===== config.mk =====
export PLATFORM = ihp-sg13g2
export DESIGN_NAME = stream_mux_n_1
export DESIGN_NICKNAME = d
export VERILOG_FILES = /design/src/rtl/mux_pkg.sv /design/src/rtl/rr_arbiter.sv /design/src/rtl/stream_mux_n_1.sv
export SDC_FILE = /design/constraint.sdc
export NUM_CORES = 1
export LEC_CHECK = 0
export BUFFER_PORTS_ARGS = -buffer_cell sg13g2_buf_2
export CELL_PAD_IN_SITES_DETAIL_PLACEMENT = 2
export CELL_PAD_IN_SITES_GLOBAL_PLACEMENT = 2
export CORE_MARGIN = 17
export CORE_UTILIZATION = 26
export DETAILED_ROUTE_END_ITERATION = 16
export HOLD_SLACK_MARGIN = 0.02
export PLACE_DENSITY = 0.84
export SLEW_MARGIN = 5
export SYNTH_ARGS = -nofsm -noshare
export SYNTH_HDL_FRONTEND = slang
export SYNTH_SLANG_ARGS = --single-unit

===== constraint.sdc =====
create_clock -name clk -period 1.3 [get_ports clk]
set_clock_uncertainty 0.05 [all_clocks]
set_input_delay 0.26 -clock clk [delete_from_list [all_inputs] [get_ports clk]]
set_output_delay 0.26 -clock clk [all_outputs]
set_load 0.01 [all_outputs]

===== src/rtl/mux_pkg.sv =====
// Shared constants for the N:1 stream mux family.
package mux_pkg;

  localparam int MODE_SEL = 0;
  localparam int MODE_RR  = 1;

  function automatic int sel_w(input int n);
    return (n > 1) ? $clog2(n) : 1;
  endfunction

endpackage


===== src/rtl/rr_arbiter.sv =====
// Round-robin arbiter: searches upward from the channel after the last winner,
// and moves the pointer only when the granted word is actually taken.
module rr_arbiter #(
  parameter int N     = 4,
  parameter int SEL_W = 2
) (
  input  logic             clk,
  input  logic             rst,
  input  logic [N-1:0]     req,
  input  logic             en,
  output logic [N-1:0]     gnt,
  output logic [SEL_W-1:0] gnt_idx
);

  logic [SEL_W-1:0] last;
  logic             found;
  int               idx;

  always_comb begin
    gnt     = '0;
    gnt_idx = '0;
    found   = 1'b0;
    idx     = 0;
    for (int off = 1; off <= N; off++) begin
      idx = (int'(last) + off) % N;
      if (!found && req[idx]) begin
        found    = 1'b1;
        gnt[idx] = 1'b1;
        gnt_idx  = SEL_W'(idx);
      end
    end
  end

  always_ff @(posedge clk or posedge rst) begin
    if (rst) begin
      last <= SEL_W'(N - 1);
    end else if (en) begin
      last <= gnt_idx;
    end
  end

endmodule


===== src/rtl/stream_mux_n_1.sv =====
// N:1 valid/ready stream multiplexer with a single registered output stage;
// the source is picked either by an external select or by round-robin.
module stream_mux_n_1
  import mux_pkg::*;
#(
  parameter  int WIDTH = 8,
  parameter  int N     = 4,
  parameter  int MODE  = MODE_SEL,
  localparam int SEL_W = sel_w(N)
) (
  input  logic               clk,
  input  logic               rst,
  input  logic [N*WIDTH-1:0] i_data,
  input  logic [N-1:0]       i_valid,
  output logic [N-1:0]       i_ready,
  input  logic [SEL_W-1:0]   s,
  output logic [WIDTH-1:0]   y_data,
  output logic               y_valid,
  input  logic               y_ready,
  output logic [SEL_W-1:0]   y_sel
);

  logic             load;
  logic             xfer;
  logic [N-1:0]     gnt;
  logic [SEL_W-1:0] gnt_idx;
  logic [WIDTH-1:0] mux_data;

  assign load    = ~y_valid | y_ready;
  assign i_ready = gnt & {N{load & ~rst}};
  assign xfer    = |(i_ready & i_valid);

  generate
    if (MODE == MODE_RR) begin : g_rr
      logic unused_s;
      assign unused_s = ^s;

      rr_arbiter #(.N(N), .SEL_W(SEL_W)) u_arb (
        .clk     (clk),
        .rst     (rst),
        .req     (i_valid),
        .en      (xfer),
        .gnt     (gnt),
        .gnt_idx (gnt_idx)
      );
    end else begin : g_sel
      // Out-of-range select decodes to no grant at all.
      always_comb begin
        gnt     = '0;
        gnt_idx = s;
        for (int k = 0; k < N; k++) begin
          if (int'(s) == k) gnt[k] = 1'b1;
        end
      end
    end
  endgenerate

  always_comb begin
    mux_data = '0;
    for (int k = 0; k < N; k++) begin
      mux_data = mux_data | (i_data[k*WIDTH +: WIDTH] & {WIDTH{gnt[k]}});
    end
  end

  always_ff @(posedge clk or posedge rst) begin
    if (rst) begin
      y_valid <= 1'b0;
      y_data  <= '0;
      y_sel   <= '0;
    end else if (load) begin
      if (xfer) begin
        y_data  <= mux_data;
        y_sel   <= gnt_idx;
        y_valid <= 1'b1;
      end else begin
        y_valid <= 1'b0;
      end
    end
  end

endmodule

# --- After elaboration in Yosys (flattened, before gate mapping) ---
# Cells that the tools add are included.
totals:
  input_bits: 41
  elab_cells: 27
  mem_bits_rw: 0
  latchBits: 0
  reg_bits: 11
  romBits: 0
  out_inout_bits: 15
  memories: 0
classes:
  div: 0
  magnitude_cmp: 0
  n_mul: 0
  n_mux: 5
  shift: 0
  n_reduce_logical: 3
  eq_ne: 3
  bitwise: 13
  n_addsub: 0
ops:
  columns: ["operator", "n"]
  rows:
  - ["$and 8x8->8", 4]
  - ["$or 8x8->8", 3]
  - ["$and 4x4->4", 2]
  - ["$mux 1", 5]
  - ["$eq 2x2->1 const B", 2]
  - ["$reduce_or 4->1", 1]
  - ["$eq 2x1->1 const B", 1]
  - ["$logic_not 2->1", 1]
  - ["$not 1->1", 2]
  - ["$reduce_and 2->1", 1]
  - ["$and 1x1->1", 1]
  - ["$or 1x1->1", 1]

# --- Logic depth before layout (Yosys ltp) ---
# Gate-level depths: netlist (run 1).
logic_depth:
  word_depth: 7
  ltp_mapped: 6
  mapped_depth_nobuf: 4

# --- Worst setup path before layout (run 1) ---
# No wires, ideal clock.
synth_path:
  path_kind: "input to register"
  startpoint: "input s[0]"
  endpoint: "register y_sel[0]"
  n_path_buf: 2
  slack_ps: 252
  arrival_ps: 875
  required_time_ps: 1127
  setup_ps: 123
  stages: 6
  cell_sequence: "buf_8 -> mux2_1 -> or2_1 -> nand3_1 -> buf_8 -> mux2_1"
synth_between:
  elab_chain_len: 6
  elab_cells_between_ends: 12
  cone_classes: "eq/ne (3); mux (4); bitwise (2); reduce/logical (3)"
synth_rtl:
  columns: ["item", "line", "text"]
  rows:
  - ["start, declared", "stream_mux_n_1.sv:16", "input logic [SEL_W-1:0] s,"]
  - ["$eq 2x2->1, or another cell as far along", "stream_mux_n_1.sv:52", "if (int'(s) == k) gnt[k] = 1'b1;"]
  - ["$mux 1", "stream_mux_n_1.sv:52", null]
  - ["$and 4x4->4", "stream_mux_n_1.sv:30", "assign i_ready = gnt & {N{load & ~rst}};"]
  - ["$and 4x4->4", "stream_mux_n_1.sv:31", "assign xfer = |(i_ready & i_valid);"]
  - ["$reduce_or 4->1", "stream_mux_n_1.sv:31", null]
  - ["$reduce_and 2->1 (no source line)", null, null]
  - ["end signal, assigned", "stream_mux_n_1.sv:73", "y_sel <= gnt_idx;"]
  - ["end, declared", "stream_mux_n_1.sv:20", "output logic [SEL_W-1:0] y_sel"]
# Parallel ways exist; a longest one is shown, timed or not.
# A chain may end at the register's enable or synchronous reset.

# --- Final worst setup path (run 1) ---
layout_path:
  startpoint: "input s[0]"
  endpoint: "output i_ready[1]"
layout_between:
  elab_chain_len: 3
layout_rtl:
  columns: ["item", "line", "text"]
  rows:
  - ["$eq 2x2->1", "stream_mux_n_1.sv:52", null]
  - ["$mux 1", "stream_mux_n_1.sv:52", null]
  - ["$and 4x4->4", "stream_mux_n_1.sv:30", null]
  - ["end, declared", "stream_mux_n_1.sv:15", "output logic [N-1:0] i_ready,"]
# Every way passes these cells.

==> results of run 1 <==
worst reg2reg max path: stages, from the launching register on:
cell and delay (ns):
dfrbpq_1 0.20, nor2b_1 0.16, nor2_2 0.08, nand3_1 0.06
buf_1 0.17, mux2_1 0.20
metrics by stage:
stage	util [%]	cells	worst slack [ns]	total power [mW]
2_1_floorplan	-	54	0.252	0.722
3_3_place_gp	39.7	111	0.118	0.847
5_1_grt	40.4	115	0.0523	1.00
3_5_place_dp	39.7	111	0.0653	0.857
4_1_cts	40.4	115	0.103	0.972
6_report	40.4	115	0.128	0.963
power breakdown:
group          total, mW  internal (mW)  switching [mW]
logic              0.260          0.158           0.102
clock network      0.119         0.0485          0.0705
registers          0.584          0.555          0.0287
cells in the mapped netlist:
cell type  number  area share [%]
dfrbpq_1       11              43
mux2_1         10              14
mux4_1          8              24
inv_1           3             1.3
nor2_1          3             1.7
buf_8           2             3.7
nor2b_1         2             1.4
nor3_1          2             1.4
o21ai_1         2             1.4
or2_1           2             1.4
a21oi_1         1            0.72
and2_1          1            0.72
buf_1           1            0.57
buf_2           1            0.72
nand2_1         1            0.57
nand2b_1        1            0.72
nand3_1         1            0.72
nor2_2          1            0.86
or3_1           1             1.0
state kept, by name, indices dropped and copies added (netlist names):
name / cells
y_data: 8
y_sel: 2
y_valid: 1
kinds of logic after synthesis:
logic type             after synthesis
flip-flops                          11
AND/OR/NAND/NOR                     15
buffers and inverters                7
AO/OA/AOI/OAI                        3
multiplexers                        18
placed cells by master, fill, tap and decap left out, drive strengths merged:
cell / count
or2: 2
buf: 64
dfrbpq: 11
mux4: 8
nor3: 2
a21oi: 1
nor2b: 2
o21ai: 2
nand3: 1
mux2: 10
or3: 1
nor2: 4
nand2b: 1
nand2: 1
inv: 4
and2: 1
worst min path at each step:
stage	end	slack, ns	cells past startpoint
2_1_floorplan	y_sel[1]$_DFFE_PP0P_	0.26	2
3_3_place_gp	y_sel[1]$_DFFE_PP0P_	0.25	2
3_5_place_dp	y_data[4]$_DFFE_PP0P_	0.26	1
4_1_cts	y_valid$_DFFE_PP0P_	0.27	3
5_1_grt	y_valid$_DFFE_PP0P_	0.27	3
6_report	y_valid$_DFFE_PP0P_	0.27	3
area by class of cell:
| class | count | area [um^2] | share of cell area (%) |
|---|---|---|---|
| clock buffers | 3 | 27.2 | 1.52 |
| clock inverters | 1 | 5.44 | 0.303 |
| inverters | 3 | 16.3 | 0.910 |
| multi-input cells | 36 | 648 | 36.1 |
| flip-flops and latches | 11 | 539 | 30.0 |
| repair buffers | 61 | 559 | 31.1 |
per-layer routing:
layer	vias up	part of all wire, %	GRT usage (%)
Metal5	-	0	0
Metal4	0	0	0
Metal2	275	53	11.7
Metal3	0	47	7.84
Metal1	336	-	-
==> summary.txt, run 1 <==
Drt
  – Vias: 611
  – Via-per-instance ratio: 5.31
  – Metal4 WL: 0 um
  – Wire per inst: 32.6 um
  – Final wirelength: 3750 um
  – Metal3 routed WL: 1770 um
  – Pre-antenna DRT Iters: 2
  – DR iter-0 viols: 9
  – DRC: 0
  – DRT antenna net count: 0
  – Routed length on Metal2: 1980 um

Timing
  – RSZ-0062 raised after global routing: no
  – Slew @ Worst Pin: ~0.22 ns
  – Tcrit/Tclk final: 90.2%
  – Final hold violation count: 0
  – Crit path time final: 1.17 ns
  – Setup violators final: 0
  – Fmax: 0.853 GHz
  – Setup Total Neg Slack: 0 ns
  – Worst slew margin: 91.2%
  – Final max-slew violation count: 0
  – Max-fanout violation count: 0
  – Hold_ws: 0.271 ns

CTS
  – Num CTS Buffers: 3
  – Deepest clock path buffer count: 2
  – Worst skew pair latency: approximately 0.16 ns
  – CTS Root Cell: buf_2
  – CTS sink cnt: 11
  – Post-CTS setup buffer count: 0
  – Worst-path clk slew: 0.06 ns
  – # H-tree levels: 1
  – Post-CTS Hold Buffers: 0
  – CTS tree: built
  – Post-cts gate resize count: 0

Logic synthesis
  – Compound-gate portion of the synthesized area: 2.15%
  – Synth Net Count: 95
  – Largest family of logic cells by synthesized area: multiplexers
  – Unique masters post-synth: 19
  – Syn avg cell area: 23.5 um^2
  – Post-synthesis xor/xnor area fraction: 0%
  – Synthesis Warnings: 1
  – FF+latch count, synth: 11
  – Cells after Synth: 54
  – Register area share after synthesis: about 43%
  – Simple logic cell fraction of the synthesized area: between 10% and 20%
  – Proportion of synthesized area in mux cells: 38.4%
  – Synthesized area: 1270 um^2

Worst setup path
  – WS Path Type: in2out
  – Setup crit end: i_ready[1]
  – Delay-heaviest family, CP: buffers and inverters
  – Crit path buf inv count: 4
  – FF-to-FF Start: y_valid$_DFFE_PP0P_
  – Critical Path Source: s[0]
  – Critical Path End Type: output pin
  – Crit path cell chain: buf_2 -> buf_1 -> inv_1 -> nor3_1 -> buf_2
  – CP max-delay cell: buf_1
  – Cell mode on critical path: buf_2
  – Worst Path Max Fanout: 8
  – Arr. time, crit path: 0.86 ns
  – Critical path data required time: 0.99 ns
  – CP Launch Type: input port
  – FF-to-FF setup slack: 0.28 ns
  – Crit path depth: 5
  – Worst path max stage delay: between 0.2 and 0.25 ns
  – Crit Reg-Reg Endpoint: y_data[4]$_DFFE_PP0P_
  – R2R depth: 5

Worst hold path
  – Min-delay worst type: in2reg
  – Startpoint of the worst hold path: y_ready

Global route
  – Gr usage total: 4.77%
  – Largest net degree at the start of global routing: 9
  – Vias in the first global route: 729
  – Initial antenna violation count: 0
  – First-pass GRT wire length: 5430 um
  – GRT Residual Overflow: 0

Layout
  – Layout cell share with drive strength beyond 1: a little over half
  – Layout Nets: 157
  – Fill count: 307
  – Final instance area: about 1800 um^2
  – Area growth syn-to-layout: 41.7%
  – N_diodes: 0

Floorplan
  – Die area: 10800 um^2
  – Area of the core: 4440 um^2
  – Die width: 104 um
  – Tap cells: 0
  – Die extent in y: 104 um
  – # IOs: 56
  – Starting density of the core: 28.5%
  – Row count: 17

Status
  – Run status: complete, no violations

Pwr
  – Peak supply drop: about 4600 uV
  – Pleak: 172 nW
  – Power Density: ~540 nW/um^2

Placed design
  – GPL Wtd Cong: just over 0.5
  – Dpl hpwl: 3420 um
  – Placed instance area: ~1800 um^2
  – Port Buffers: between 50 and 60

Run
  – Max-cap violation count: 0
No activity file was read; power rests on OpenSTA's default activity.
==> run 2, diff against run 1 <==
--- a/config.mk
+++ b/config.mk
@@ -13,6 +13,8 @@
 export DETAILED_ROUTE_END_ITERATION = 16
 export HOLD_SLACK_MARGIN = 0.02
 export PLACE_DENSITY = 0.84
+export REMOVE_ABC_BUFFERS = 1
+export SETUP_SLACK_MARGIN = 0.1
 export SLEW_MARGIN = 5
 export SYNTH_ARGS = -nofsm -noshare
 export SYNTH_HDL_FRONTEND = slang
==> run 2 against run 1 <==
Against the previous run: final cell count did not move; global-route usage is 0.31 points lower; critical path depth down 1; critical path type is now reg2out; largest power group unchanged.
==> summary.txt, run 2 (same netlist as run 1, synthesis figures left out) <==
Placed design
  – Placed instance area: 1750 um^2 (-0.72%)
  – Port Buffers: 55 (unchanged)
  – Placed Cells: 111 (unchanged)
  – Dpl hpwl: 3350 um (-1.9%)
  – GPL Wtd Cong: 0.470 (-7.2%)
  – DP Worst Slack: 0.0353 ns (-0.0300 ns)

CTS
  – CTS tree: built
  – Num CTS Buffers: 3 (unchanged)
  – CTS Root Cell: buf_2
  – Worst skew pair latency: 0.16 ns (about the same)
  – Post-CTS Hold Buffers: 0 (unchanged)
  – # H-tree levels: 1 (unchanged)
  – Deepest clock path buffer count: 2 (unchanged)
  – Post-cts gate resize count: 0 (unchanged)
  – Post-CTS setup buffer count: 0 (unchanged)
  – CTS sink cnt: 11 (unchanged)
  – Worst-path clk slew: 0.06 ns (about the same)

Floorplan
  – Die width: 104 um (unchanged)
  – Die area: 10800 um^2 (unchanged)
  – Area of the core: 4440 um^2 (unchanged)
  – Die extent in y: 104 um (unchanged)
  – Row count: 17 (unchanged)
  – Starting density of the core: 28.5% (unchanged)
  – # IOs: 56 (unchanged)
  – Tap cells: 0 (unchanged)

Timing
  – Tcrit/Tclk final: 85.0% (-5.2 points)
  – Crit path time final: 1.11 ns (-0.0670 ns)
  – Final hold violation count: 0 (unchanged)
  – Worst slew margin: 91.4% (+0.22 points)
  – Slew @ Worst Pin: 0.215 ns (-0.00545 ns)
  – RSZ-0062 raised after global routing: no
  – Setup violators final: 0 (unchanged)
  – Fmax: 0.905 GHz (+6.1%)
  – Setup Total Neg Slack: 0 ns (unchanged)
  – Final WS setup: 0.195 ns (+0.0670 ns)
  – Max-fanout violation count: 0 (unchanged)
  – Final max-slew violation count: 0 (unchanged)

Layout
  – Fin cells: 115 (unchanged)
  – Most frequent cells in the layout: 60 x buf_2, 11 x dfrbpq_1, 10 x mux2_1
  – Multi-input logic area: 648 um^2 (unchanged)
  – Final instance area: 1780 um^2 (-0.71%)
  – Layout cell share with drive strength beyond 1: 53.0% (+0.87 points)
  – Final core utilization: 40.1% (-0.29 points)
  – Max reg flops: 8 (unchanged)
  – Layout Nets: 157 (unchanged)
  – Area growth syn-to-layout: 40.7%
  – Fill count: 305 (-0.65%)
  – N_diodes: 0 (unchanged)
  – Biggest regs: y_data (8), y_sel (2), y_valid (1)
  – Biggest register: y_data
  – Most common cell after layout, fill and taps aside: buf_2
  – Reg area: 539 um^2 (unchanged)

Worst setup path
  – Critical Path End Type: output pin
  – CP Launch Type: register
  – Critical path data required time: 0.99 ns (about the same)
  – WS Path Type: reg2out
  – FF-to-FF setup slack: 0.30 ns (+0.02 ns)
  – Arr. time, crit path: 0.80 ns (-0.06 ns)
  – Worst Path Max Fanout: 3 (-5)

Drt
  – Pre-antenna DRT Iters: 2 (unchanged)
  – Vias: 591 (-3.3%)
  – Wire per inst: 32.0 um (-2.1%)
  – Via-per-instance ratio: 5.14 (-3.3%)
  – DR iter-0 viols: 13 (+4)
  – Final wirelength: 3680 um (-2.1%)
  – DRC: 0 (unchanged)
  – DRT antenna net count: 0 (unchanged)

Status
  – Run status: complete, no violations

Pwr
  – Power Density: 538 nW/um^2 (+0.29%)
  – Peak supply drop: 1790 uV (-61%)
  – Pleak: 173 nW (+0.66%)

Global route
  – Initial antenna violation count: 0 (unchanged)
  – Gr usage total: 4.46% (-0.31 points)
  – Vias in the first global route: 694 (-4.8%)
  – GRT Residual Overflow: 0 (unchanged)
  – First-pass GRT wire length: 5170 um (-4.8%)
  – Largest net degree at the start of global routing: 9 (unchanged)

Run
  – Max-cap violation count: 0 (unchanged)

Worst hold path
  – Min-delay worst type: in2reg
-- run 2: through the flow --
| step | total power, mW | hold slack, ns |
|---|---|---|
| floorplan | 0.704 | 0.256 |
| global placement | 0.845 | 0.253 |
| detailed placement | 0.854 | 0.262 |
| CTS | 0.969 | 0.262 |
| global route | 1.00 | 0.254 |
| finish | 0.959 | 0.268 |
-- run 2: worst max-delay path: stages, from the launching register on --
cell and delay [ns]:
dfrbpq_1 0.20, nor2b_1 0.16, or2_1 0.14, nor3_1 0.05, buf_2 0.09
-- run 2: cell type report --
class	instances	share of cell area (%)
multi-input combinational	36	36.4
timing repair buffer	61	30.7
sequential	11	30.2
clock buffer	3	1.53
inverter	3	0.916
clock inverter	1	0.305
-- run 2: final timing paths --
path	depth (start not counted)	to	startpoint
min reg2reg	1	y_data[4]$_DFFE_PP0P_	y_data[4]$_DFFE_PP0P_
min in group asynchronous	2	y_data[6]$_DFFE_PP0P_	rst
max reg2reg	5	y_data[7]$_DFFE_PP0P_	y_valid$_DFFE_PP0P_
max	4	i_ready[0]	y_valid$_DFFE_PP0P_
min	3	y_valid$_DFFE_PP0P_	y_ready
max in group asynchronous	3	y_data[4]$_DFFE_PP0P_	rst
-- run 2: report_power, final --
group | switching [mW] | total (mW) | internal, mW
Clock | 0.0684 | 0.117 | 0.0484
Sequential | 0.0275 | 0.583 | 0.556
Combinational | 0.103 | 0.259 | 0.156
-- run 2: per-layer routing --
layer / global-route usage, % / routed length [um] / vias up
Metal1: - / - / 337
Metal2: 11.8 / 2130 / 254
Metal3: 6.73 / 1550 / 0
Metal4: 0 / 0 / 0
Metal5: 0 / 0 / -
==> run 3, diff against run 2 <==
--- a/config.mk
+++ b/config.mk
@@ -13,6 +13,7 @@
 export DETAILED_ROUTE_END_ITERATION = 16
 export HOLD_SLACK_MARGIN = 0.02
 export PLACE_DENSITY = 0.84
+export RECOVER_POWER = 25
 export REMOVE_ABC_BUFFERS = 1
 export SETUP_SLACK_MARGIN = 0.1
 export SLEW_MARGIN = 5
==> run 3 against run 2 <==
Against the previous run: highest routed layer unchanged; global-route usage unchanged; largest cell class unchanged; critical path type unchanged; worst hold slack lost 0.0012 ns; worst setup slack improved by 0.0028 ns; core utilization shrank 0.082 points; sequential share of layout area grew 0.062 points.
==> summary.txt, run 3 (same netlist as run 1, synthesis figures left out) <==
Drt
  – Wire per inst: 31.9 um (-0.11%)
  – Top layer reached by signal wires: Metal3
  – Pre-antenna DRT Iters: 2 (unchanged)
  – Metal3 routed WL: 1540 um (-0.32%)
  – Vias: 588 (-0.51%)
  – Final wirelength: 3670 um (-0.11%)
  – DRT antenna net count: 0 (unchanged)
  – Via-per-instance ratio: 5.11 (-0.51%)
  – Routed length on Metal2: 2130 um (about the same)
  – DRC: 0 (unchanged)
  – DR iter-0 viols: 13 (unchanged)
  – Metal4 WL: 0 um (unchanged)

Timing
  – Setup Total Neg Slack: 0 ns (unchanged)
  – Final max-slew violation count: 0 (unchanged)
  – Crit path time final: 1.10 ns (-0.00280 ns)
  – Final hold violation count: 0 (unchanged)
  – Slew @ Worst Pin: 0.214 ns (-0.000148 ns)
  – Worst slew margin: 91.4% (about the same)
  – Tcrit/Tclk final: 84.8% (-0.22 points)
  – Max-fanout violation count: 0 (unchanged)
  – Setup violators final: 0 (unchanged)
  – Fmax: 0.907 GHz (+0.25%)
  – Hold_ws: 0.267 ns (-0.00116 ns)
  – Final WS setup: 0.198 ns (+0.00280 ns)
  – RSZ-0062 raised after global routing: no

Pwr
  – Pleak: 173 nW (about the same)
  – Peak supply drop: 1790 uV (about the same)
  – Power Density: 539 nW/um^2 (+0.12%)

CTS
  – # H-tree levels: 1 (unchanged)
  – CTS Root Cell: buf_2
  – Worst-path clk slew: 0.06 ns (about the same)
  – Num CTS Buffers: 3 (unchanged)
  – Deepest clock path buffer count: 2 (unchanged)
  – CTS sink cnt: 11 (unchanged)
  – Post-CTS setup buffer count: 0 (unchanged)
  – Post-cts gate resize count: 0 (unchanged)
  – Post-CTS Hold Buffers: 0 (unchanged)
  – Worst skew pair latency: 0.16 ns (about the same)
  – CTS tree: built

Worst setup path
  – Worst path max stage delay: 0.20 ns (about the same)
  – Arr. time, crit path: 0.79 ns (about the same)
  – Delay-heaviest family, CP: simple AND/OR/NAND/NOR gates
  – CP max-delay cell: dfrbpq_1
  – WS Path Type: reg2out
  – Critical path data required time: 0.99 ns (about the same)
  – Worst Path Max Fanout: 3 (unchanged)
  – CP Launch Type: register
  – Crit path cell chain: nor2b_1 -> or2_1 -> nor3_1 -> buf_2
  – Crit path buf inv count: 1 (unchanged)
  – Critical Path Source: y_valid$_DFFE_PP0P_
  – Critical Path End Type: output pin
  – FF-to-FF Start: y_valid$_DFFE_PP0P_

Global route
  – Vias in the first global route: 694 (unchanged)
  – GRT Residual Overflow: 0 (unchanged)
  – Initial antenna violation count: 0 (unchanged)
  – First-pass GRT wire length: 5170 um (unchanged)
  – Largest net degree at the start of global routing: 9 (unchanged)
  – Gr usage total: 4.46% (unchanged)

Floorplan
  – Die extent in y: 104 um (unchanged)
  – Die width: 104 um (unchanged)
  – Starting density of the core: 28.5% (unchanged)
  – Tap cells: 0 (unchanged)
  – Row count: 17 (unchanged)
  – Die area: 10800 um^2 (unchanged)
  – Area of the core: 4440 um^2 (unchanged)
  – # IOs: 56 (unchanged)

Layout
  – Biggest regs: y_data (8), y_sel (2), y_valid (1)
  – Multi-input logic area: 648 um^2 (unchanged)
  – Most frequent cells in the layout: 58 x buf_2, 11 x dfrbpq_1, 10 x mux2_1
  – Fill count: 306 (+0.33%)
  – Max reg flops: 8 (unchanged)
  – Reg area: 539 um^2 (unchanged)
  – N_diodes: 0 (unchanged)
  – Most common cell after layout, fill and taps aside: buf_2
  – Biggest register: y_data
  – Layout cell share with drive strength beyond 1: 51.3% (-1.7 points)
  – Layout Nets: 157 (unchanged)
  – Area growth syn-to-layout: 40.4%

Placed design
  – DP Worst Slack: 0.0353 ns (unchanged)
  – Dpl hpwl: 3350 um (unchanged)
  – GPL Wtd Cong: 0.470 (unchanged)
  – Port Buffers: 55 (unchanged)

Status
  – Run status: complete, no violations

Worst hold path
  – Startpoint of the worst hold path: y_ready
  – Min-delay worst type: in2reg

Run
  – Max-cap violation count: 0 (unchanged)
run 3: cell types whose count changed in the layout (fill, tap and decap cells not counted):
cell | previous run | this run
buf_2 | 60 | 58
buf_1 | 4 | 6
run 3: worst register-to-register path, stage delays in order, from the launching register on:
cell	delay, ns
dfrbpq_1	0.20
nor2b_1	0.16
nor2_2	0.07
nand3_1	0.05
buf_1	0.16
mux2_1	0.20
run 3: metrics by stage:
stage / instances / total power [mW] / cell area [um^2] / util [%]
2_1_floorplan: 50 / 0.704 / 1200 / -
3_3_place_gp: 111 / 0.845 / 1750 / 39.4
3_5_place_dp: 111 / 0.854 / 1750 / 39.4
4_1_cts: 115 / 0.969 / 1780 / 40.1
5_1_grt: 115 / 0.999 / 1780 / 40.0
6_report: 115 / 0.958 / 1780 / 40.0
run 3: final timing paths:
kind | to | slack, ns | cells past startpoint
max | i_ready[0] | 0.20 | 4
min | y_valid$_DFFE_PP0P_ | 0.27 | 3
max reg2reg | y_data[7]$_DFFE_PP0P_ | 0.30 | 5
min reg2reg | y_data[4]$_DFFE_PP0P_ | 0.27 | 1
max in group asynchronous | y_data[4]$_DFFE_PP0P_ | 0.57 | 3
min in group asynchronous | y_data[6]$_DFFE_PP0P_ | 0.40 | 2
run 3: area by class of cell:
type,instances,share of cell area (%)
multi-input combinational,36,36.4
timing repair buffer,61,30.5
clock buffer,3,1.53
clock inverter,1,0.306
sequential,11,30.3
inverter,3,0.918
run 3: report_power, final:
part / switching (mW) / total, mW / internal, mW
combinational: 0.103 / 0.258 / 0.156
sequential: 0.0275 / 0.583 / 0.556
clock: 0.0684 / 0.117 / 0.0484
total: 0.198 / 0.958 / 0.760
run 3: metal layers:
layer,vias to the layer above,track usage (%)
Metal1,337,-
Metal2,251,11.8
Metal3,0,6.73
Metal4,0,0
Metal5,-,0
